## config.mk

```make
export PLATFORM = ihp-sg13g2
export DESIGN_NAME = matrix_key_scanner
export DESIGN_NICKNAME = d
export VERILOG_FILES = /design/src/rtl/matrix_key_scanner.sv
export SDC_FILE = /design/constraint.sdc
export NUM_CORES = 1
export LEC_CHECK = 0
export ABC_CLOCK_PERIOD_IN_PS = 1400
export BUFFER_PORTS_ARGS = -buffer_cell sg13g2_buf_4
export CAP_MARGIN = 20
export CORE_UTILIZATION = 45
export CTS_CLUSTER_DIAMETER = 30
export CTS_CLUSTER_SIZE = 8
export DETAILED_ROUTE_END_ITERATION = 10
export PLACE_DENSITY_LB_ADDON = 0.12
export SLEW_MARGIN = 20
export SYNTH_ARGS = -nofsm -noshare
export SYNTH_HDL_FRONTEND = slang
export SYNTH_SLANG_ARGS = --single-unit
```

## constraint.sdc

```tcl
create_clock -name clk -period 1.4 [get_ports clk]
set_input_delay 0.07 -clock clk [delete_from_list [all_inputs] [get_ports clk]]
set_output_delay 0.07 -clock clk [all_outputs]
set_load 0.005 [all_outputs]
```

## src/rtl/matrix_key_scanner.sv

```systemverilog
// matrix_key_scanner: 4x4 keypad row scanner with frame-based debounce.
// Ports: clk, rst_n (async, active-low), col_n[3:0] (active-low columns),
//        row_n[3:0] (one row driven low), key_code[3:0] (4*row+col),
//        pushed (debounced key held), key_valid (one-cycle press strobe).
// Optional: define KEY_REPEAT_EN for key_valid auto-repeat every REPEAT_FRAMES.
module matrix_key_scanner #(
  parameter int SCAN_DIV = 12500,
  parameter int DEB_FRAMES = 10,
  parameter int REPEAT_FRAMES = 200
) (
  input  logic       clk,
  input  logic       rst_n,
  input  logic [3:0] col_n,
  output logic [3:0] row_n,
  output logic [3:0] key_code,
  output logic       pushed,
  output logic       key_valid
);
  localparam int DW = $clog2(SCAN_DIV);
  localparam int CW = $clog2(DEB_FRAMES + 1);
  localparam logic [DW-1:0] DWELL_LAST = DW'(SCAN_DIV - 1);
  localparam logic [CW-1:0] CNT_ONE = CW'(1);
  localparam logic [CW-1:0] DEB_LAST = CW'(DEB_FRAMES);
  typedef enum logic [1:0] {IDLE, CAND, HELD, REL} state_t;
  if (SCAN_DIV < 4 || DEB_FRAMES < 1 || REPEAT_FRAMES < 1) begin : g_bad_param
    $error("matrix_key_scanner: illegal parameter value");
  end
  logic [3:0] col_m_q, col_s_q;
  logic [DW-1:0] dwell_q, dwell_d;
  logic [1:0] row_q, row_d, row_col;
  logic acc_found_q, acc_found_d, hit_found, tick, last_row;
  logic [3:0] acc_code_q, acc_code_d, hit_code;
  logic frame_done_q, frame_done_d, fr_none_q, fr_none_d;
  logic [3:0] fr_code_q, fr_code_d;
  state_t state_q, state_d;
  logic [3:0] cand_q, cand_d, key_code_q, key_code_d;
  logic [CW-1:0] cnt_q, cnt_d, cnt_inc;
  logic pushed_q, pushed_d, key_valid_q, key_valid_d, accept, drop;
`ifdef KEY_REPEAT_EN
  localparam int RW = $clog2(REPEAT_FRAMES + 1);
  localparam logic [RW-1:0] REP_LAST = RW'(REPEAT_FRAMES - 1);
  logic [RW-1:0] rep_q, rep_d;
`endif
  assign row_n = ~(4'b0001 << row_q);
  assign key_code = key_code_q;
  assign pushed = pushed_q;
  assign key_valid = key_valid_q;
  // Rows are visited in ascending order, so the first hit of a frame is its lowest code.
  always_comb begin
    tick = dwell_q == DWELL_LAST;
    dwell_d = tick ? '0 : dwell_q + 1'b1;
    row_d = tick ? row_q + 2'd1 : row_q;
    row_col = ~col_s_q[0] ? 2'd0 : ~col_s_q[1] ? 2'd1 : ~col_s_q[2] ? 2'd2 : 2'd3;
    hit_found = acc_found_q | ~&col_s_q;
    hit_code = acc_found_q ? acc_code_q : {row_q, row_col};
    last_row = tick && row_q == 2'd3;
    acc_found_d = last_row ? 1'b0 : tick ? hit_found : acc_found_q;
    acc_code_d = last_row ? 4'd0 : tick ? hit_code : acc_code_q;
    frame_done_d = last_row;
    fr_none_d = last_row ? ~hit_found : fr_none_q;
    fr_code_d = last_row ? hit_code : fr_code_q;
  end
  always_comb begin
    state_d = state_q;
    cand_d = cand_q;
    cnt_d = cnt_q;
    key_code_d = key_code_q;
    pushed_d = pushed_q;
    key_valid_d = 1'b0;
    accept = 1'b0;
    drop = 1'b0;
    cnt_inc = cnt_q == DEB_LAST ? cnt_q : cnt_q + CNT_ONE;
`ifdef KEY_REPEAT_EN
    rep_d = state_q == HELD ? rep_q : '0;
`endif
    if (frame_done_q) begin
      case (state_q)
        IDLE: if (!fr_none_q) begin
          state_d = CAND;
          cand_d = fr_code_q;
          cnt_d = CNT_ONE;
          accept = DEB_FRAMES == 1;
        end
        CAND: if (fr_none_q) state_d = IDLE;
          else if (fr_code_q != cand_q) begin
            cand_d = fr_code_q;
            cnt_d = CNT_ONE;
          end else begin
            cnt_d = cnt_inc;
            accept = cnt_inc == DEB_LAST;
          end
        HELD: if (fr_none_q || fr_code_q != key_code_q) begin
          state_d = REL;
          cnt_d = CNT_ONE;
          drop = DEB_FRAMES == 1;
        end else begin
`ifdef KEY_REPEAT_EN
          key_valid_d = rep_q == REP_LAST;
          rep_d = rep_q == REP_LAST ? '0 : rep_q + 1'b1;
`endif
        end
        REL: if (!fr_none_q && fr_code_q == key_code_q) state_d = HELD;
          else begin
            cnt_d = cnt_inc;
            drop = cnt_inc == DEB_LAST;
          end
      endcase
      if (accept) begin
        state_d = HELD;
        key_code_d = fr_code_q;
        pushed_d = 1'b1;
        key_valid_d = 1'b1;
      end
      if (drop) begin
        state_d = IDLE;
        pushed_d = 1'b0;
      end
    end
  end
  always_ff @(posedge clk or negedge rst_n) begin
    if (!rst_n) begin
      col_m_q <= 4'hf;
      col_s_q <= 4'hf;
      dwell_q <= '0;
      row_q <= 2'd0;
      acc_found_q <= 1'b0;
      acc_code_q <= 4'd0;
      frame_done_q <= 1'b0;
      fr_none_q <= 1'b1;
      fr_code_q <= 4'd0;
      state_q <= IDLE;
      cand_q <= 4'd0;
      cnt_q <= '0;
      key_code_q <= 4'd0;
      pushed_q <= 1'b0;
      key_valid_q <= 1'b0;
`ifdef KEY_REPEAT_EN
      rep_q <= '0;
`endif
    end else begin
      col_m_q <= col_n;
      col_s_q <= col_m_q;
      dwell_q <= dwell_d;
      row_q <= row_d;
      acc_found_q <= acc_found_d;
      acc_code_q <= acc_code_d;
      frame_done_q <= frame_done_d;
      fr_none_q <= fr_none_d;
      fr_code_q <= fr_code_d;
      state_q <= state_d;
      cand_q <= cand_d;
      cnt_q <= cnt_d;
      key_code_q <= key_code_d;
      pushed_q <= pushed_d;
      key_valid_q <= key_valid_d;
`ifdef KEY_REPEAT_EN
      rep_q <= rep_d;
`endif
    end
  end
endmodule

```

---- Word level (Yosys, flattened, before mapping) ----
Index checks and enable logic that the tools add are counted.
storage, ports and cells
  bits in registers ....................... 51
  bits in latches ......................... 0
  memory bits (writable) .................. 0
  ROM bits ................................ 0
  memories ................................ 0
cells by class
  add/subtract/negate cells ............... 3
  multipliers ............................. 0
  div/mod/pow operators ................... 0
  order comparisons ....................... 0
  eq/ne operators ......................... 19
  shift operators ......................... 1
  multiplexer cells ....................... 38
  bitwise gates (word level) .............. 3
  reduce and logical (&&, ||, !) cells .... 15
operator list
  cell                   count
  $mux 4                 12
  $mux 2                 8
  $ne 4x4->1 const B     4
  $pmux 4 s4             1
  $reduce_and 5->1       3
  $add 14x1->14 const B  1
  $eq 14x14->1 const B   1
  $mux 1                 14
  $mux 14                1
  $ne 2x2->1 const B     5
  $eq 4x4->1 const B     2
  $ne 4x4->1             2
  $pmux 2 s4             1
  $pmux 4 s2             1
  $eq 2x2->1 const B     3
  $reduce_bool 2->1      3
  $add 4x1->4 const B    1
  $eq 4x4->1             1
  $not 4->4              1
  $reduce_and 2->1       2
  $reduce_and 4->1       1
  $shl 1x2->4 const A    1
  $add 2x1->2 const B    1
  $eq 2x1->1 const B     1
  6 further kinds        8

---- Longest topological paths before layout ----
Gate-level depths: netlist of run 1.
  depth in word-level cells ............... 9
  depth in mapped cells ................... 7
  gate-level depth less buffers ........... 5

---- Worst setup path before layout of run 1 ----
No wires, ideal clock.
  path kind ............................... reg-to-reg
  start point ............................. reg dwell_q[10]
  end point ............................... reg fr_code_q[1]
  setup time .............................. 122 ps
  data arrival time ....................... 1207 ps
  slack ................................... 71 ps
  cell stages (with the launch flop) ...... 7
  path buffers ............................ 1
  period minus slack after synthesis ...... 1329 ps
  cells stage by stage .................... dfrbpq_1 nor4_2 nand4_1 nor4_2 and2_1 buf_2 mux2_1
between the ends
  cells in the longest elaborated chain, start to end .. 2
RTL lines
  item                    line  text
  start, declared         29    logic [DW-1:0] dwell_q, dwell_d;
  start signal, assigned  143   dwell_q <= dwell_d;
  $eq 14x14->1            50    tick = dwell_q == DWELL_LAST;
  $logic_and 1x1->1       56    last_row = tick && row_q == 2'd3;
  net frame_done_d        33    logic frame_done_q, frame_done_d, fr_none_q, fr_none_d;
  end signal, assigned    149   fr_code_q <= fr_code_d;
  end, declared           34    logic [3:0] fr_code_q, fr_code_d;
The timed path passes the listed nets, and every way through them passes these cells.
A chain may end at the register's enable or synchronous reset.

---- Worst setup path in the final report of run 1 ----
  start point ............................. reg dwell_q[10]
  end point ............................... reg acc_found_q
between the ends
  cells in the longest elaborated chain, start to end .. 3
  elaborated cells between the ends (all ways) .. 4
RTL lines
  item                                         line  text
  $eq 14x14->1 (*)                             50
  $logic_and 1x1->1                            56
  $mux 1 or $reduce_bool 2->1 (tied branches)  n/a
  end signal, assigned                         145   acc_found_q <= acc_found_d;
  end, declared                                31    logic acc_found_q, acc_found_d, hit_found, tick, last_row;
Mark *: on every way between the ends. The rest lies on a longest branch, timed or not.

==> results of run 1 <==
-- flip-flops by register name, indices dropped and copies added, names as in the netlist, 2 cells and up --
signal and cells:
row_q 2, fr_code_q 4, col_m_q 4, col_s_q 4
key_code 4, acc_code_q 4, cnt_q 4, dwell_q 14
cand_q 4, state_q 2
-- cell families after synthesis --
| group | Yosys count |
|---|---|
| AOI/OAI and AO/OA | 29 |
| buffers and inverters | 23 |
| DFF | 51 |
| and+or+nand+nor | 63 |
| xor gates and xnor gates | 24 |
| muxes | 15 |
-- final timing paths --
check | from | endpoint | cells past startpoint
max | dwell_q[10] | acc_found_q | 6
min | rst_n | row_q[1] | 1
max reg2reg | dwell_q[10] | acc_found_q | 6
min reg2reg | col_m_q[3] | col_s_q[3] | 0
max in group asynchronous | rst_n | key_code[3] | 3
min in group clk | col_m_q[3] | col_s_q[3] | 0
-- metal layers --
metal   share of wire [%]  global-route usage (%)
Metal3                 41                    6.67
Metal5                  0                       0
Metal2                 58                    13.2
Metal4               0.71                       0
-- placed cells by master, fill, tap and decap left out --
master | Yosys | final
or2_1 | 3 | 3
or3_1 | 1 | 1
and2_1 | 4 | 4
mux2_1 | 15 | 15
a22oi_1 | 6 | 6
nor4_2 | 2 | 2
a221oi_1 | 1 | 1
nor2b_1 | 4 | 4
and4_1 | 1 | 1
buf_2 | 1 | 3
nor3_1 | 3 | 3
nand4_1 | 7 | 7
nand2b_1 | 7 | 7
o21ai_1 | 12 | 12
nor2_1 | 9 | 9
xnor2_1 | 16 | 16
nand2_1 | 7 | 7
buf_1 | 5 | 11
nand3_1 | 10 | 10
and3_1 | 2 | 2
a21o_1 | 4 | 4
xor2_1 | 8 | 8
a21oi_1 | 6 | 6
dfrbpq_1 | 51 | 51
nor4_1 | 3 | 3
dlygate4sd3_1 | 0 | 4
inv_1 | 17 | 22
buf_4 | 0 | 24
-- stage by stage --
stage	util (%)	hold slack, ns	total power (W)
floorplan	-	0.121	0.00199
global placement	49.1	0.184	0.00202
detailed placement	49.1	0.184	0.00202
CTS	51.6	0.0450	0.00257
global route	51.6	0.0356	0.00262
finish	51.6	0.0493	0.00255
-- area by class of cell --
| cell class | count | area [µm²] |
|---|---|---|
| Fill cell | 496 | 4370 |
| Clock inverter | 5 | 27.2 |
| Clock buffer | 9 | 131 |
| Sequential cell | 51 | 2500 |
| Inverter | 17 | 92.5 |
| Timing Repair Buffer | 33 | 390 |
| Multi-Input combinational cell | 131 | 1520 |
-- critical path: cells and delay by family (launching register included) --
family | cells | cell delay (ns)
muxes | 1 | 0.19
DFF | 1 | 0.23
and+or+nand+nor | 3 | 0.49
buffers and inverters | 2 | 0.28
-- power breakdown --
group / internal (W) / switching, W
registers: 0.00195 / 0.00000170
clock network: 0.000248 / 0.000302
logic: 0.0000186 / 0.0000236
-- timing repair --
action	4_1_cts	5_1_grt
hold buffers	4	0
endpoints found under the hold margin	4	0
endpoints found under the setup margin	0	3
resized for setup	0	1
==> metrics.yaml, run 1 <==
finalHoldViolCount: 0
fp.dieH_um: 131
dieArea_um2: 17200
ys_seq_elements: 51
fin_area_um2: 4660
grt_pass1_vias: 1527
synth_top_flop_cell: "dfrbpq_1"
timing.final.crit_share_pct: 92.9
numPortBuffers: 15
crit_path_max_fanout: 6
drv_fanout: 0
yosys.area_share.simple_pct: 14.5
dr.first_iter.drc_count: 74
finalSetupViolations: 0
grt_max_degree: 9
route.detailed.drc: 0
gp_congestion: 0.488
post-cts-setup-buffers: 0
synthCells: 205
yosysTopAreaCell: "dfrbpq_1"
synth-xor-area-share_pct: 8.39
arrival_ns: 1.41
synth_comb_area_leader: "simple AND/OR/NAND/NOR gates"
grt_pass1_wl_mm: 9.22
p_leak_nw: 297
antenna_found_initial: 0
irDropWorstVdd_uv: 10700
synth.area.top_cells: "dfrbpq_1 60%, mux2_1 6.6%, xnor2_1 5.6%"
slew_headroom_pct: 90.8
r2r_setup_slack_ns: 0.1
skew_ns: 0.00499
grtUsageTotal_pct: 4.75
cap_violations: 0
dp.cells: 228
htree_levels: 3
synth.most_common_cell: "dfrbpq_1"
critical_path_class: "register to register"
antennaDiodeCount: 0
cp_common_cell: "nor4_2"
stdcell_count: 246
syn_area_um2: 4150
nWellTaps: 0
fmax_ghz: 0.769
synth-seq-area-share_pct: 60.2
path_clk_slew_ns: 0.05
place_ws_ns: 0.0780
die_w_um: 131
synth_compound_area_share_pct: 7.07
area_growth_pct: 12.1
ys_top_cells_by_count: "51 x dfrbpq_1, 17 x inv_1, 16 x xnor2_1"
dp_hpwl_mm: 4.20
tightest_slew_ns: 0.232
cts_buffers: 9
ant_nets: 0
slowest_delay_ns: 0.23
slowest_stage: "dfrbpq_1"
syn_nets: 211
drv_slew: 0
clk_latency_ns: 0.23
wl_per_cell_um: 22.2
path_cells: "nor4_2 > nand4_1 > nor4_2 > buf_2 > buf_1 > mux2_1"
worstHoldPathType: "primary input to async pin"
route.metal4.wl_um: 39
crit_path_end_kind: "register"
clkSinkCount: 51
nets: 249
muxShareOfSynthArea_pct: 6.55
io_pins: 16
status: "completed"
rsz0062_at_grt: "false"
clk_path_buf_depth: 2
post_synth.cell_area_avg_um2: 20.3
rows: 25
fin_crit_ns: 1.30
drt_wl_total_mm: 5.47
yosys.area.top_type_share_pct: 60.2
grt_overflow: 0
synthDistinctLibCells: 26
clockRootBuffer: "buf_4"
dpl_cell_area_um2: 4430
wl_metal3_mm: 2.25
cts_tree: "done"
critPathLaunchType: "register"
cp.required_ns: 1.51
wl_metal2_mm: 3.18
start_util_pct: 46.0
coreArea_um2: 9030
drtPass1Iterations: 4
yosysWarnings: 1
drive_gt1_share_pct: 11.8
avgViaCountPerCell: 5.93
tns_ns: 0
power.density_nw_per_um2: 547
num_vias: 1459
setup_ws_ns: 0.0988
Note: power is estimated with default switching activity, not from simulation.
==> inputs of run 2 (changes only) <==
--- a/config.mk
+++ b/config.mk
@@ -13,6 +13,7 @@
 export CTS_CLUSTER_SIZE = 8
 export DETAILED_ROUTE_END_ITERATION = 10
 export PLACE_DENSITY_LB_ADDON = 0.12
+export SETUP_SLACK_MARGIN = 0.4
 export SLEW_MARGIN = 20
 export SYNTH_ARGS = -nofsm -noshare
 export SYNTH_HDL_FRONTEND = slang
==> run 2 against run 1 <==
Net effect:
- critical path type unchanged
- non-clock buffer count grew 35
- die area is the same
- worst hold slack worse by 0.014 ns
- worst setup slack better by 0.098 ns
- final cell count rose by 15%
- largest cell class unchanged
- count of clock-buffer cells in the layout increased by 2
==> metrics.yaml, run 2 (synthesized netlist as in run 1, its figures left out) <==
status: "completed"
nWellTaps: 0
critPathLaunchType: "register"
fin_area_um2: 5110
largest_reg_flops: 14
drt_wl_total_mm: 6.31
grtUsageTotal_pct: 5.38
rows: 25
grt_pass1_vias: 1739
dp_hpwl_mm: 4.20
dp.cells: 229
clk_path_buf_depth: 2
cts_buffers: 9
drtPass1Iterations: 4
wl_per_cell_um: 22.3
place_ws_ns: 0.0104
cts_tree: "done"
slew_headroom_pct: 89.1
die_w_um: 131
io_pins: 16
timing.final.crit_share_pct: 85.9
start_util_pct: 46.0
nets: 284
numPortBuffers: 15
grt_pass1_wl_mm: 10.5
fp.dieH_um: 131
irDropWorstVdd_uv: 3980
cp_common_cell: "nor4_2"
pwr-share-seq_pct: 75.8
drive_gt1_share_pct: 23.7
route.metal4.wl_um: 183
power.switching_w: 0.000343
layout_commonest_cell: "buf_1"
coreArea_um2: 9030
arrival_ns: 1.30
clock_power_share_pct: 22.5
slowest_stage: "dfrbpq_2"
route.detailed.drc: 0
stdcell_count: 283
swShare_pct: 13.3
rr_startpoint: "dwell_q[8]"
worstHoldPathType: "primary input to async pin"
wl_metal2_mm: 3.42
gp_congestion: 0.484
path_clk_slew_ns: 0.05
r2r_cells: 7
wl_metal3_mm: 2.71
num_vias: 1666
grt_overflow: 0
skew_ns: 0.00679
power.density_nw_per_um2: 505
setup_ws_ns: 0.197
ant_nets: 0
p_int_w: 0.00224
p_leak_nw: 274
rsz0062_at_grt: "true"
dieArea_um2: 17200
cp.required_ns: 1.50
clkSinkCount: 51
final_util_pct: 56.6
clockRootBuffer: "buf_4"
finalHoldViolCount: 0
grt_max_degree: 9
crit_path_end_kind: "register"
crit_start: "dwell_q[8]"
fmax_ghz: 0.831
tightest_slew_ns: 0.273
layout_common_cells: "39 x buf_1, 36 x dfrbpq_1, 24 x buf_4, 22 x inv_1, 16 x xnor2_1"
critical_path_class: "register to register"
path_cells: "nor4_2 > nand4_1 > nor4_2 > buf_2 > buf_8 > nand2b_1 > a22oi_1"
avgViaCountPerCell: 5.89
antenna_found_initial: 0
p_comb_share_pct: 1.7
drv_slew: 0
drv_fanout: 0
fin_crit_ns: 1.20
cap_violations: 0
htree_levels: 3
antennaDiodeCount: 0
crit_path_max_fanout: 5
clk_latency_ns: 0.23
top_register: "dwell_q"
dpl_cell_area_um2: 4450
tns_ns: 0
area_growth_pct: 23.1
dr.first_iter.drc_count: 70
finalSetupViolations: 0
slowest_delay_ns: 0.19
## run 2: worst max-delay path: cells and delay by family, from the launching register on
kind,cells,cell delay [ns]
compound gates,1,0.09
buf+inv,2,0.23
simple gates,4,0.56
flops,1,0.19
## run 2: final timing paths
check / end / slack [ns]
worst min register to register: col_s_q[2] / 0.20
worst max-delay path: acc_code_q[2] / 0.20
max in group asynchronous: dwell_q[12] / 0.90
worst min-delay path: key_code[1] / 0.04
min in group clk: col_s_q[2] / 0.20
worst max register to register: acc_code_q[2] / 0.20
## run 2: area by class of cell
cell class | count | area [µm²]
clock inverter | 5 | 27.2
timing repair buffer | 68 | 748
sequential | 51 | 2530
clock buffer | 11 | 145
fill | 489 | 3910
multi-input combinational | 131 | 1570
inverter | 17 | 92.5
## run 2: per-layer routing
layer	vias up	share of wire [%]	global-route usage, %
Metal1	893	-	-
Metal2	741	54	14.0
Metal3	32	43	8.22
Metal4	0	2.9	0.0827
Metal5	-	0	0
## run 2: metrics by stage
stage | power (W) | hold slack [ns]
after floorplan | 0.00199 | 0.121
after global placement | 0.00202 | 0.185
after detailed placement | 0.00202 | 0.184
after CTS | 0.00260 | 0.0346
after global routing | 0.00267 | 0.0178
final | 0.00258 | 0.0356
## run 2: repair_timing
action	4_1_cts	5_1_grt
hold buffers	4	0
pin swaps	17	12
hold endpoints to repair	4	0
setup buffers	21	13
gates resized for setup	24	16
setup endpoints to repair	34	35
## run 2: power by group through the flow
| stage | Combinational [W] | Clock (W) | Sequential, W |
|---|---|---|---|
| floorplan | 0.00000476 | 0 | 0.00198 |
| global placement | 0.0000365 | 0 | 0.00198 |
| detailed placement | 0.0000379 | 0 | 0.00198 |
| CTS | 0.0000451 | 0.000598 | 0.00196 |
| global route | 0.0000494 | 0.000663 | 0.00195 |
| finish | 0.0000443 | 0.000580 | 0.00196 |
